<file path="config.mk">
export PLATFORM = asap7
export DESIGN_NAME = mem_port_arbiter
export DESIGN_NICKNAME = d
export VERILOG_FILES = /design/src/rtl/mem_port_arbiter.sv
export SDC_FILE = /design/constraint.sdc
export NUM_CORES = 1
export LEC_CHECK = 0
export BUFFER_PORTS_ARGS = -buffer_cell BUFx4_ASAP7_75t_R
export CORE_MARGIN = 2
export CORE_UTILIZATION = 34
export CORNER = BC
export CTS_CLUSTER_DIAMETER = 8
export DETAILED_ROUTE_END_ITERATION = 8
export MAX_ROUTING_LAYER = M5
export SLEW_MARGIN = 20
export SYNTH_ARGS = -nofsm -noshare
export SYNTH_HDL_FRONTEND = slang
export SYNTH_SLANG_ARGS = --single-unit
</file>
<file path="constraint.sdc">
# times in ps, capacitances in fF
create_clock -name i_clk -period 210 [get_ports i_clk]
set_input_delay 21 -clock i_clk [delete_from_list [all_inputs] [get_ports i_clk]]
set_output_delay 21 -clock i_clk [all_outputs]
set_load 1 [all_outputs]
</file>
<file path="src/rtl/mem_port_arbiter.sv">
// mem_port_arbiter
//   Round-robin arbiter and access sequencer for the processor's single shared
//   memory port. Three requesters (0 = fetch, 1 = load/store, 2 = vector DMA)
//   compete for the port. The winner's index drives the 2-bit select of the
//   3:1 address/data muxes (2'b11 = nobody, muxes output zero). Each access is
//   started with a one-cycle pulse, completed by the memory's done pulse or
//   aborted by a watchdog, and closed with a one-cycle ack to the winner.
//
// Ports
//   i_clk        single clock, all state on the rising edge
//   i_rst        synchronous active-high reset
//   i_req        i_req[i]=1: requester i wants the port, held until o_ack[i]
//   i_mem_done   one-cycle pulse from memory: current access complete
//   o_mux_sel    select for the shared 3:1 muxes, 2'b11 when no grant
//   o_mem_start  one-cycle pulse: access begins, o_mux_sel valid
//   o_ack        one-cycle pulse to the granted requester at completion/abort
//   o_timeout    one-cycle pulse, coincident with o_ack, when access aborted
//   o_busy       high while an access is in progress
module mem_port_arbiter #(
    parameter int NREQ    = 3,
    parameter int TIMEOUT = 15
) (
    input  logic            i_clk,
    input  logic            i_rst,
    input  logic [NREQ-1:0] i_req,
    input  logic            i_mem_done,
    output logic [1:0]      o_mux_sel,
    output logic            o_mem_start,
    output logic [NREQ-1:0] o_ack,
    output logic            o_timeout,
    output logic            o_busy
);

    localparam int                CNT_W      = (TIMEOUT < 1) ? 1 : $clog2(TIMEOUT + 1);
    localparam logic [CNT_W-1:0]  CNT_LAST   = CNT_W'(TIMEOUT - 1);
    localparam bit                WATCHDOG_ON = (TIMEOUT != 0);

    typedef enum logic {
        ST_IDLE,
        ST_BUSY
    } state_t;

    state_t            r_state;
    logic [1:0]        r_mux_sel;
    logic              r_mem_start;
    logic [NREQ-1:0]   r_ack;
    logic              r_timeout;
    logic              r_busy;
    logic [CNT_W-1:0]  r_cnt;
    logic [1:0]        r_last;

    state_t            w_state_next;
    logic [1:0]        w_mux_sel_next;
    logic              w_mem_start_next;
    logic [NREQ-1:0]   w_ack_next;
    logic              w_timeout_next;
    logic              w_busy_next;
    logic [CNT_W-1:0]  w_cnt_next;
    logic [1:0]        w_last_next;
    logic [1:0]        w_grant;
    logic              w_grant_valid;
    logic [NREQ-1:0]   w_ack_onehot;
    logic              w_expire;

    // Round-robin pick: search starts one past the last requester served,
    // so the most recently served requester has the lowest priority.
    always_comb begin
        w_grant       = 2'd0;
        w_grant_valid = |i_req;
        case (r_last)
            2'd0: begin
                if      (i_req[1]) w_grant = 2'd1;
                else if (i_req[2]) w_grant = 2'd2;
                else               w_grant = 2'd0;
            end
            2'd1: begin
                if      (i_req[2]) w_grant = 2'd2;
                else if (i_req[0]) w_grant = 2'd0;
                else               w_grant = 2'd1;
            end
            default: begin
                if      (i_req[0]) w_grant = 2'd0;
                else if (i_req[1]) w_grant = 2'd1;
                else               w_grant = 2'd2;
            end
        endcase
    end

    // The held mux select identifies the current owner, so it also
    // tells us which ack line to pulse at the end of the access.
    always_comb begin
        w_ack_onehot = '0;
        case (r_mux_sel)
            2'd0:    w_ack_onehot = 3'b001;
            2'd1:    w_ack_onehot = 3'b010;
            2'd2:    w_ack_onehot = 3'b100;
            default: w_ack_onehot = '0;
        endcase
        w_expire = WATCHDOG_ON && (r_cnt == CNT_LAST);
    end

    // State register plus every registered output. Reset wins over
    // everything, including an access in flight, which is dropped silently.
    always_ff @(posedge i_clk) begin
        if (i_rst) begin
            r_state     <= ST_IDLE;
            r_mux_sel   <= 2'b11;
            r_mem_start <= 1'b0;
            r_ack       <= '0;
            r_timeout   <= 1'b0;
            r_busy      <= 1'b0;
            r_cnt       <= '0;
            r_last      <= 2'd2;
        end else begin
            r_state     <= w_state_next;
            r_mux_sel   <= w_mux_sel_next;
            r_mem_start <= w_mem_start_next;
            r_ack       <= w_ack_next;
            r_timeout   <= w_timeout_next;
            r_busy      <= w_busy_next;
            r_cnt       <= w_cnt_next;
            r_last      <= w_last_next;
        end
    end

    // Next state: leave IDLE on any request, leave BUSY on done or watchdog.
    always_comb begin
        w_state_next = r_state;
        case (r_state)
            ST_IDLE: if (w_grant_valid)         w_state_next = ST_BUSY;
            ST_BUSY: if (i_mem_done || w_expire) w_state_next = ST_IDLE;
            default:                             w_state_next = ST_IDLE;
        endcase
    end

    // Next values of the registered outputs. A done pulse takes priority
    // over the watchdog firing in the same cycle. Request changes during
    // BUSY are not looked at, so the select stays frozen for the access.
    always_comb begin
        w_mux_sel_next   = 2'b11;
        w_mem_start_next = 1'b0;
        w_ack_next       = '0;
        w_timeout_next   = 1'b0;
        w_busy_next      = 1'b0;
        w_cnt_next       = r_cnt;
        w_last_next      = r_last;
        case (r_state)
            ST_IDLE: begin
                if (w_grant_valid) begin
                    w_mux_sel_next   = w_grant;
                    w_mem_start_next = 1'b1;
                    w_busy_next      = 1'b1;
                    w_cnt_next       = '0;
                end
            end
            ST_BUSY: begin
                if (i_mem_done) begin
                    w_ack_next  = w_ack_onehot;
                    w_last_next = r_mux_sel;
                end else if (w_expire) begin
                    w_ack_next     = w_ack_onehot;
                    w_last_next    = r_mux_sel;
                    w_timeout_next = 1'b1;
                end else begin
                    w_mux_sel_next = r_mux_sel;
                    w_busy_next    = 1'b1;
                    w_cnt_next     = (r_cnt == {CNT_W{1'b1}}) ? r_cnt : r_cnt + 1'b1;
                end
            end
            default: begin
            end
        endcase
    end

    assign o_mux_sel   = r_mux_sel;
    assign o_mem_start = r_mem_start;
    assign o_ack       = r_ack;
    assign o_timeout   = r_timeout;
    assign o_busy      = r_busy;

endmodule

</file>
# Word level (Yosys, flattened, before mapping)
# Index checks and enable logic that the tools add are counted.
[op_classes]
mux = 28
n_reduce_logical = 10
add_sub_neg = 1
bitwise_logic = 1
eq_ne = 10
[ops]
columns = ["op", "count"]
rows = [
  ["2-bit 2-to-1 mux", 10],
  ["4-bit 2-to-1 mux", 4],
  ["3-bit one-hot mux with 3 select lines", 1],
  ["4-bit == test, second input constant", 2],
  ["2-bit inequality test, second input constant", 4],
  ["2-bit one-hot mux with 2 select lines", 2],
  ["4-bit one-hot mux with 2 select lines", 1],
  ["1-bit 2-to-1 mux", 6],
  ["3-bit 2-to-1 mux", 2],
  ["3-bit OR reduction", 2],
  ["4-bit by 1-bit adder with 4-bit output, second input constant", 1],
  ["2-bit by 1-bit == test with 1-bit output, second input constant", 2],
  ["2-bit logical NOT", 2],
  ["1-bit one-hot mux with 2 select lines", 2],
  ["4-bit AND reduction", 1],
  ["2-bit OR reduction", 2],
  ["3-bit by 2-bit inequality test with 1-bit output, second input constant", 1],
  ["2-bit == test, second input constant", 1],
  ["2-bit AND reduction", 1],
  ["2-bit nonzero test", 1],
  ["1-bit logical OR", 1],
  ["1-bit NOT", 1],
]
[totals]
wordCells = 58
in_bits = 6
reg_bits = 15
out_inout_bits = 8

# Depth between registers and ports, before layout
# Gate-level depths: netlist (run 1).
[logic_depth]
word_depth = 5
ltp_mapped = 5
ltp_nobuf = 4

# Worst setup path after synthesis (run 1)
# No wires, ideal clock.
[synth_timing]
path_kind = "register to register"
startpoint = "register r_cnt[1]"
endpoint = "register r_cnt[1]"
stages_incl_launch_ff = 5
n_path_buf = 0
setup_ps = 15.1
t_required_ps = 194.9
t_arrival_ps = 125.0
slack_ps = 69.9
path_cell_list = "DFFHQNx1 > NOR3x2 > OR3x2 > AOI21x1 > OA21x2"
[synth_between]
elab_chain_cells = 5
elab_cells_between_ends = 10
classes_between = "1 x add/sub; 4 x eq/ne; 4 x mux; 1 x reduce/logical"
[synth_rtl]
columns = ["item", "line_no", "rtl"]
rows = [
  ["start: declaration", "49", "logic [CNT_W-1:0] r_cnt;"],
  ["start signal: assignment", "121", "r_cnt <= w_cnt_next;"],
  ["4-bit by 1-bit adder with 4-bit output", "167", "w_cnt_next = (r_cnt == {CNT_W{1'b1}}) ? r_cnt : r_cnt + 1'b1;"],
  ["4-bit 2-to-1 mux", "167", ""],
  ["4-bit 2-to-1 mux", "160", "end else if (w_expire) begin"],
  ["4-bit 2-to-1 mux", "157", "if (i_mem_done) begin"],
  ["4-bit one-hot mux with 2 select lines", "147", "case (r_state)"],
]
# Parallel ways exist; a longest one is shown, timed or not. The select of a mux whose other input is x is not followed.
# A chain may end at the register's enable or synchronous reset.

==> flow_metrics.tcl, run 1 <==
set metrics [dict create \
    synth-seq-cells 14 \
    seqPwrFrac_pct 57.0 \
    setup_tns_ps 0 \
    timing.fmax_mhz 6170 \
    yosysUniqueCellTypes 23 \
    htree_num_levels 1 \
    synthTopCellsByCount "INVx1, DFFHQNx1, OA21x2, OR3x1, AND3x1" \
    wirelength_um 170 \
    initial_core_util_pct 36.3 \
    route.detailed.drc 0 \
    synth_nets 85 \
    p_sw_uw 50.9 \
    post-dp-hpwl_um 143 \
    antenna_cells 0 \
    pwr-share-comb_pct 17.8 \
    drv_slew 0 \
    rr_startpoint "o_busy$_SDFF_PP0_" \
    synth_compound_gate_area_share_pct 22.7 \
    reg2reg_slack_ps 48 \
    post-route-period-util_pct 77.2 \
    final_cell_area_um2 12.4 \
    synth.avg_cell_area_um2 0.126 \
    ir_drop_mv 4.63 \
    post_cts_resized 0 \
    vias 656 \
    cp.depth 4 \
    async_flop_share_pct 0 \
    worstSetupEndpoint "r_cnt[2]$_SDFFE_PP0P_" \
    grt_util_all_layers_pct 3.20 \
    row_count 19 \
    m3_wirelength_um 78 \
    final_hold_viol_count 0 \
    critPathSlowestCell "DFFHQNx1" \
    cp-start-kind "register" \
    port_buffers 13 \
    io_pins 14 \
    final.setup_skew_ps 1.39 \
    core_um2 27.4 \
    die_area_um2 88.6 \
    cts_tree "done" \
    m4_length_um 13 \
    yosys.area_share.xor_xnor_pct 0 \
    worstPathRequired_ps 230 \
    yosys-top-cells-area "DFFHQNx1, OA21x2, INVx1" \
    clock-sinks 14 \
    layout-drive-gt1-share_pct 36.6 \
    cp_data_arrival_time_ps 182 \
    critPathTopFamily "compound AO/OA/AOI/OAI gates" \
    yosys.area.top_type_share_pct 41.0 \
    synth_adder_area_share_pct 0 \
    synth-main-ff-cell "DFFHQNx1" \
    rsz0062_at_grt "no" \
    crit_type "reg2reg" \
    yosysMostFrequentCell "INVx1" \
    clk_pin_slew_ps 17 \
    outcome "finished clean" \
    grt_max_degree 13 \
    cts_setup_buffers 0 \
    die_h_um 9.41 \
    cts_hold_buf 0 \
    worstMarginPinSlew_ps 69.6 \
    crit_fanout 12 \
    nFillCells 142 \
    area_growth_pct 24.3 \
    first_global_vias 609 \
    p_int_uw 144 \
    dr.max_layer_used "M5" \
    reg2reg_to "r_cnt[2]$_SDFFE_PP0P_" \
    nets 101 \
    clockBufferDepth 2 \
    clock-root-buffer "BUFx2" \
    final.min_clock_period_ps 162 \
    routabilityCongestion 0.533 \
    chipWidth_um 9.41 \
    wire_per_inst_um 1.30 \
    overflow 0 \
    power.leakage_uw 0.00707 \
    p_clk_share_pct 25.2 \
    clock_latency_ps 30 \
    r2r_cells 4 \
    final_util_pct 45.1 \
    path_buf_inv 0 \
    synth_cells 79 \
    crit_path_end_kind "register" \
    crit_path_start "o_busy$_SDFF_PP0_" \
    synth_comb_area_leader "simple AND/OR/NAND/NOR gates" \
    power_density_nw_per_um2 15800 \
    firstDrtPassIters 2 \
    synth_area_leader_cell "DFFHQNx1" \
    path_cells "OA31x2 -> AO21x2 -> OA21x2 -> OAI21x1" \
    synth_simple_gate_area_share_pct 26.9 \
    numCtsBuffers 3 \
    maxSlewHeadroom_pct 78.3 \
    first_iter_violations 15 \
    setup_viol 0 \
    place_area_um2 12.2 \
    ant_nets 0 \
    critPathMaxStageDelay_ps 64 \
    max_cap_viol_count 0 \
    swShare_pct 26.1 \
    ys_seq_area_share_pct 41.0 \
    syn_area_um2 9.96 \
    vias_per_cell 5.01 \
    grt_pass1_wl_um 282 \
    synth_warnings 1 \
    wl_m2_um 71 \
    hold_path_class "in2reg" \
]
## cell families after synthesis
group           after synthesis
simple gates                 27
buf+inv                      18
flops                        14
compound gates               20
## layout make-up
cell class	instances	area (um2)	area share [%]
Clock buffer	3	0.219	1.77
Inverter	16	0.700	5.65
Multi-Input combinational cell	47	4.94	39.9
Sequential cell	14	4.08	33.0
Tap cell	38	1.11	8.95
Timing Repair Buffer	13	1.33	10.7
## per-stage QoR
step	std cells	worst slack, ps	power (uW)	hold slack (ps)
3_3_place_gp	128	48.9	150	38.5
4_1_cts	131	47.3	197	5.68
3_5_place_dp	128	47.3	150	39.7
2_1_floorplan	79	69.9	140	29.8
6_report	131	47.9	195	6.25
5_1_grt	131	42.3	200	5.16
## power by group through the flow
stage          Combinational, uW  Sequential [uW]  Clock, uW
2_1_floorplan               27.2              113          0
3_3_place_gp                35.0              115          0
3_5_place_dp                35.1              115          0
4_1_cts                     35.1              111       50.2
5_1_grt                     36.5              111       52.5
6_report                    34.8              111       49.2
## how the worst min path moves through the flow
stage / from / endpoint / slack (ps) / cells past startpoint
2_1_floorplan: i_mem_done / o_timeout$_SDFF_PP0_ / 30 / 2
3_3_place_gp: o_mux_sel[0]$_SDFFE_PP1P_ / o_ack[2]$_SDFF_PP0_ / 39 / 1
3_5_place_dp: o_mux_sel[0]$_SDFFE_PP1P_ / o_ack[2]$_SDFF_PP0_ / 40 / 1
4_1_cts: i_rst / r_cnt[0]$_SDFFE_PP0P_ / 6 / 2
5_1_grt: i_rst / r_cnt[0]$_SDFFE_PP0P_ / 5 / 2
6_report: i_rst / r_cnt[0]$_SDFFE_PP0P_ / 6 / 2
## registers in the layout, summed over array words and instances (netlist names)
signal / count
r_cnt: 4
o_mem_start: 1
o_mux_sel: 2
o_busy: 1
o_ack: 3
r_last: 2
o_timeout: 1
## routing by layer
| layer | vias to the layer above | GRT usage, % |
|---|---|---|
| M7 | - | - |
| M6 | 0 | - |
| M5 | 0 | 0.930 |
| M4 | 11 | 1.74 |
| M3 | 28 | 4.43 |
| M2 | 328 | 4.98 |
| M1 | 289 | - |
## cell usage in the layout, fill, tap and decap left out, types with 2 or more instances in the layout
cell      count
AOI21x1       2
NOR2x1        4
AO21x1        2
AO21x2        2
NAND2x1       3
DFFHQNx1     14
AND3x1        6
OA21x2        7
BUFx4        13
BUFx2         3
OAI21x1       3
OA211x2       2
INVx1        16
OR3x1         7
Note: power is estimated with default switching activity, not from simulation.
==> run 2: changes to the inputs <==
==> constraint.sdc (replaced) <==
# times in ps, capacitances in fF
create_clock -name i_clk -period 130 [get_ports i_clk]
set_input_delay 13 -clock i_clk [delete_from_list [all_inputs] [get_ports i_clk]]
set_output_delay 13 -clock i_clk [all_outputs]
set_load 1 [all_outputs]
==> run 2 against run 1 <==
Against the previous run: the flow now finishes with violations (negative setup slack); sequential share of layout area is 3.9 points lower; power is 85% higher; wire length is 10% higher; count of clock-buffer cells in the layout is 1 higher; first-iteration DRC count is 33% lower; combinational power is 130% higher; critical endpoint unchanged.
==> flow_metrics.tcl, run 2 (synthesized netlist as in run 1, its figures left out) <==
set metrics [dict create \
    cp-start-kind "register" \
    p_sw_uw 95.1 \
    io_pins 14 \
    cp_data_arrival_time_ps 158 \
    route.detailed.drc 0 \
    p_int_uw 266 \
    clk_pin_slew_ps 20 \
    vias_per_cell 5.19 \
    crit_fanout 5 \
    grt_util_all_layers_pct 3.47 \
    most-common-layout-cells "INVx1, BUFx3, BUFx4, DFFHQNx1" \
    antenna_cells 0 \
    setup_tns_ps -19.2 \
    timing.fmax_mhz 7480 \
    area_growth_pct 42.2 \
    wirelength_um 187 \
    fin_ws_ps -3.74 \
    grt_max_degree 9 \
    wire_per_inst_um 1.26 \
    top_register "r_cnt" \
    final.min_clock_period_ps 134 \
    final.setup_skew_ps 2.24 \
    p_clk_share_pct 29.3 \
    r2r_cells 4 \
    place_inst 136 \
    clock_latency_ps 32 \
    row_count 19 \
    power.leakage_uw 0.00911 \
    post-route-period-util_pct 103 \
    die_h_um 9.41 \
    port_buffers 13 \
    cts_tree "done" \
    hold_path_class "in2reg" \
    outcome "finished, violations left" \
    final_cell_area_um2 14.2 \
    max_cap_viol_count 0 \
    core_um2 27.4 \
    firstDrtPassIters 3 \
    routabilityCongestion 0.514 \
    clock-root-buffer "BUFx2" \
    clockBufferDepth 2 \
    rsz0062_at_grt "yes" \
    worstMarginPinSlew_ps 36.9 \
    pwr-share-comb_pct 22.2 \
    overflow 0 \
    first_global_vias 714 \
    numCtsBuffers 3 \
    violations "negative setup slack" \
    ir_drop_mv 11.0 \
    chipWidth_um 9.41 \
    worstPathRequired_ps 154 \
    die_area_um2 88.6 \
    post-dp-hpwl_um 141 \
    final_common_cell "INVx1" \
    htree_num_levels 1 \
    hold_ws_ps 3.07 \
    clock-sinks 14 \
    hold_depth 2 \
    nets 117 \
    ant_nets 0 \
    initial_core_util_pct 36.3 \
    grt_pass1_wl_um 305 \
    first_iter_violations 10 \
    stdcell_count 148 \
    drv_slew 0 \
    swShare_pct 26.3 \
    power_density_nw_per_um2 25500 \
    seqPwrFrac_pct 48.5 \
    place_area_um2 12.9 \
    crit_path_end_kind "register" \
    vias 768 \
    setup_viol 10 \
    layout-drive-gt1-share_pct 50.0 \
    largest_register_ffs 4 \
    maxSlewHeadroom_pct 88.5 \
    crit_type "reg2reg" \
    final_hold_viol_count 0 \
]
==> run 2: power by group through the flow <==
stage	sequential [uW]	combinational, uW	clock, uW
global placement	182	68.7	0
detailed placement	182	68.2	0
finish	175	80.0	106
floorplan	182	44.0	0
CTS	176	75.7	107
global route	176	83.3	112
==> run 2: path summary, 6_finish.rpt <==
check             slack (ps)                     end                 startpoint
setup / recovery          -4   r_cnt[2]$_SDFFE_PP0P_          o_busy$_SDFF_PP0_
hold / removal             3  r_last[1]$_SDFFE_PP1P_                      i_rst
setup reg to reg          -4   r_cnt[2]$_SDFFE_PP0P_          o_busy$_SDFF_PP0_
hold reg to reg           49     o_ack[1]$_SDFF_PP0_  o_mux_sel[0]$_SDFFE_PP1P_
==> run 2: worst max-delay path, cell delays in order (launching register included) <==
cell	delay, ps
DFFHQNx1	47
BUFx3	20
OR3x1	22
OR4x2	30
OAI21x1	6
==> run 2: area by class of cell <==
type	count	area (um2)
Clock buffer	4	0.335
Tap cell	38	1.11
Multi-Input combinational cell	47	5.00
Fill cell	142	13.3
Timing Repair Buffer	29	2.87
Inverter	16	0.729
Sequential cell	14	4.11
==> run 2: per-layer routing <==
layer	wire length (um)	global-route usage (%)	part of all wire, %
M5	4	0.837	2.1
M6	0	-	0
M3	89	4.88	48
M7	0	-	0
M2	73	5.46	39
M4	20	1.88	11
==> run 2: per-stage QoR <==
| step | setup slack (ps) | utilization (%) | power [uW] |
|---|---|---|---|
| 6_report | -3.74 | 51.6 | 361 |
| 5_1_grt | -5.71 | 51.6 | 371 |
| 4_1_cts | -4.58 | 50.7 | 359 |
| 3_5_place_dp | -10.5 | 47.2 | 251 |
| 2_1_floorplan | -4.82 | - | 226 |
| 3_3_place_gp | -10.7 | 47.2 | 251 |
==> run 2: timing repair <==
item                                    4_1_cts  5_1_grt
hold buffers                                  1        0
gates resized for setup                       3        2
hold endpoints to repair                      1        0
setup buffers                                 5        2
cloned                                        0        0
pin swaps                                     6       12
endpoints found under the setup margin       10       14
==> run 3: changes to the inputs <==
--- a/config.mk
+++ b/config.mk
@@ -16,3 +16,4 @@
 export SYNTH_ARGS = -nofsm -noshare
 export SYNTH_HDL_FRONTEND = slang
 export SYNTH_SLANG_ARGS = --single-unit
+export TNS_END_PERCENT = 10
==> run 3 against run 2 <==
Against the previous run: hold slack gained 4.6 ps; die area is the same; combinational power shrank 6.9%; global-route usage grew 0.14 points; sequential cell count is the same; highest routed layer unchanged; clock power is essentially flat; sequential power is essentially flat; power shrank 1.4%; worst setup slack lost 5.1 ps; the flow still finishes with violations (negative setup slack).
==> flow_metrics.tcl, run 3 (synthesized netlist as in run 1, its figures left out) <==
set metrics [dict create \
    hold_path_class "in2reg" \
    setup_viol 10 \
    core_um2 27.4 \
    final_hold_viol_count 0 \
    setup_tns_ps -53.1 \
    crit_path_end_kind "register" \
    hold_ws_ps 7.70 \
    total_power_uw 356 \
    antenna_cells 0 \
    first_iter_violations 15 \
    critPathSlowestCell "DFFHQNx2" \
    reg2reg_slack_ps -9 \
    wl_m2_um 77 \
    crit_path_start "r_cnt[1]$_SDFFE_PP0P_" \
    m3_wirelength_um 88 \
    clock_latency_ps 32 \
    final.min_clock_period_ps 139 \
    power.leakage_uw 0.00854 \
    vias_per_cell 5.06 \
    grt_util_all_layers_pct 3.61 \
    cp_data_arrival_time_ps 170 \
    m4_length_um 16 \
    final_common_cell "INVx1" \
    htree_num_levels 1 \
    max_cap_viol_count 0 \
    cp.depth 4 \
    cp-start-kind "register" \
    post-route-period-util_pct 107 \
    crit_fanout 6 \
    overflow 0 \
    io_pins 14 \
    power_density_nw_per_um2 26100 \
    reg2reg_to "o_mux_sel[1]$_SDFFE_PP1P_" \
    layout-drive-gt1-share_pct 47.2 \
    critPathMaxStageDelay_ps 55 \
    ir_drop_mv 10.9 \
    nets 113 \
    crit_type "reg2reg" \
    final.setup_skew_ps 2.06 \
    top_register "r_cnt" \
    row_count 19 \
    largest_register_ffs 4 \
    firstDrtPassIters 2 \
    initial_core_util_pct 36.3 \
    numCtsBuffers 3 \
    clock-root-buffer "BUFx2" \
    clockBufferDepth 2 \
    grt_pass1_wl_um 310 \
    post-dp-hpwl_um 148 \
    chipWidth_um 9.41 \
    timing.fmax_mhz 7200 \
    worstMarginPinSlew_ps 35.1 \
    routabilityCongestion 0.515 \
    wirelength_um 188 \
    most-common-layout-cells "INVx1, BUFx4, DFFHQNx1" \
    path_buf_inv 0 \
    maxSlewHeadroom_pct 89.0 \
    violations "negative setup slack" \
    drv_slew 0 \
    cts_tree "done" \
    route.detailed.drc 0 \
    worstHoldStart "i_rst" \
    path_cells "NOR3x2 -> AND2x4 -> OR4x1 -> AO21x2" \
    wire_per_inst_um 1.31 \
    rr_startpoint "r_cnt[1]$_SDFFE_PP0P_" \
    die_area_um2 88.6 \
    critPathTopFamily "simple AND/OR/NAND/NOR gates" \
    worstSetupEndpoint "o_mux_sel[1]$_SDFFE_PP1P_" \
    rsz0062_at_grt "yes" \
    clk_pin_slew_ps 20 \
    clock-sinks 14 \
    die_h_um 9.41 \
    worstPathRequired_ps 161 \
    port_buffers 13 \
    grt_max_degree 9 \
    fin_ws_ps -8.86 \
    r2r_cells 4 \
    ant_nets 0 \
    area_growth_pct 37.0 \
    final_util_pct 49.8 \
    outcome "finished, violations left" \
    first_global_vias 702 \
    nFillCells 166 \
    vias 729 \
]
-- run 3: layout make-up --
| cell class | instances | area [um2] | share of cell area [%] |
|---|---|---|---|
| clock buffer | 4 | 0.335 | 2.46 |
| multi-input combinational | 47 | 4.94 | 36.2 |
| inverter | 16 | 0.714 | 5.24 |
| sequential | 14 | 4.11 | 30.1 |
| timing repair buffer | 25 | 2.43 | 17.8 |
| tap | 38 | 1.11 | 8.12 |
-- run 3: report_power, final --
group          switching (uW)  internal, uW  leakage, uW
Clock                    56.3          49.7     0.000217
Sequential               5.75           170      0.00229
Combinational            32.0          42.5      0.00604
-- run 3: worst min-delay path: cells and delay by family --
kind / cells / cell delay [ps]
buffers and inverters: 2 / 30
AND/OR/NAND/NOR: 1 / 9
-- run 3: stage by stage --
step,std cells,area [um2],setup WS [ps]
floorplan,79,9.99,-4.82
global placement,136,12.9,-11.2
detailed placement,136,12.9,-11.1
CTS,144,13.6,-7.54
global route,144,13.6,-11.3
finish,144,13.6,-8.86
-- run 3: layer usage --
layer / vias up / part of all wire, % / global-route usage, %
M7: - / 0 / -
M6: 0 / 0 / -
M5: 0 / 2.7 / 1.16
M4: 9 / 8.5 / 1.79
M3: 27 / 47 / 4.99
M2: 379 / 41 / 5.70
M1: 314 / - / -
-- run 3: how the worst min path moves through the flow --
stage,endpoint,slack [ps],depth (start not counted)
finish,r_cnt[0]$_SDFFE_PP0P_,8,3
global placement,r_cnt[0]$_SDFFE_PP0P_,33,2
floorplan,o_timeout$_SDFF_PP0_,22,2
detailed placement,r_cnt[0]$_SDFFE_PP0P_,33,2
CTS,r_cnt[0]$_SDFFE_PP0P_,7,3
global route,r_cnt[0]$_SDFFE_PP0P_,8,3
-- run 3: what timing repair did --
| item | CTS | global route |
|---|---|---|
| gates cloned | 0 | 0 |
| hold endpoints to repair | 1 | 0 |
| hold buffers | 1 | 0 |
| resized for setup | 2 | 0 |
| endpoints found under the setup margin | 11 | 13 |
| setup buffers | 3 | 0 |
| pin swaps | 4 | 1 |
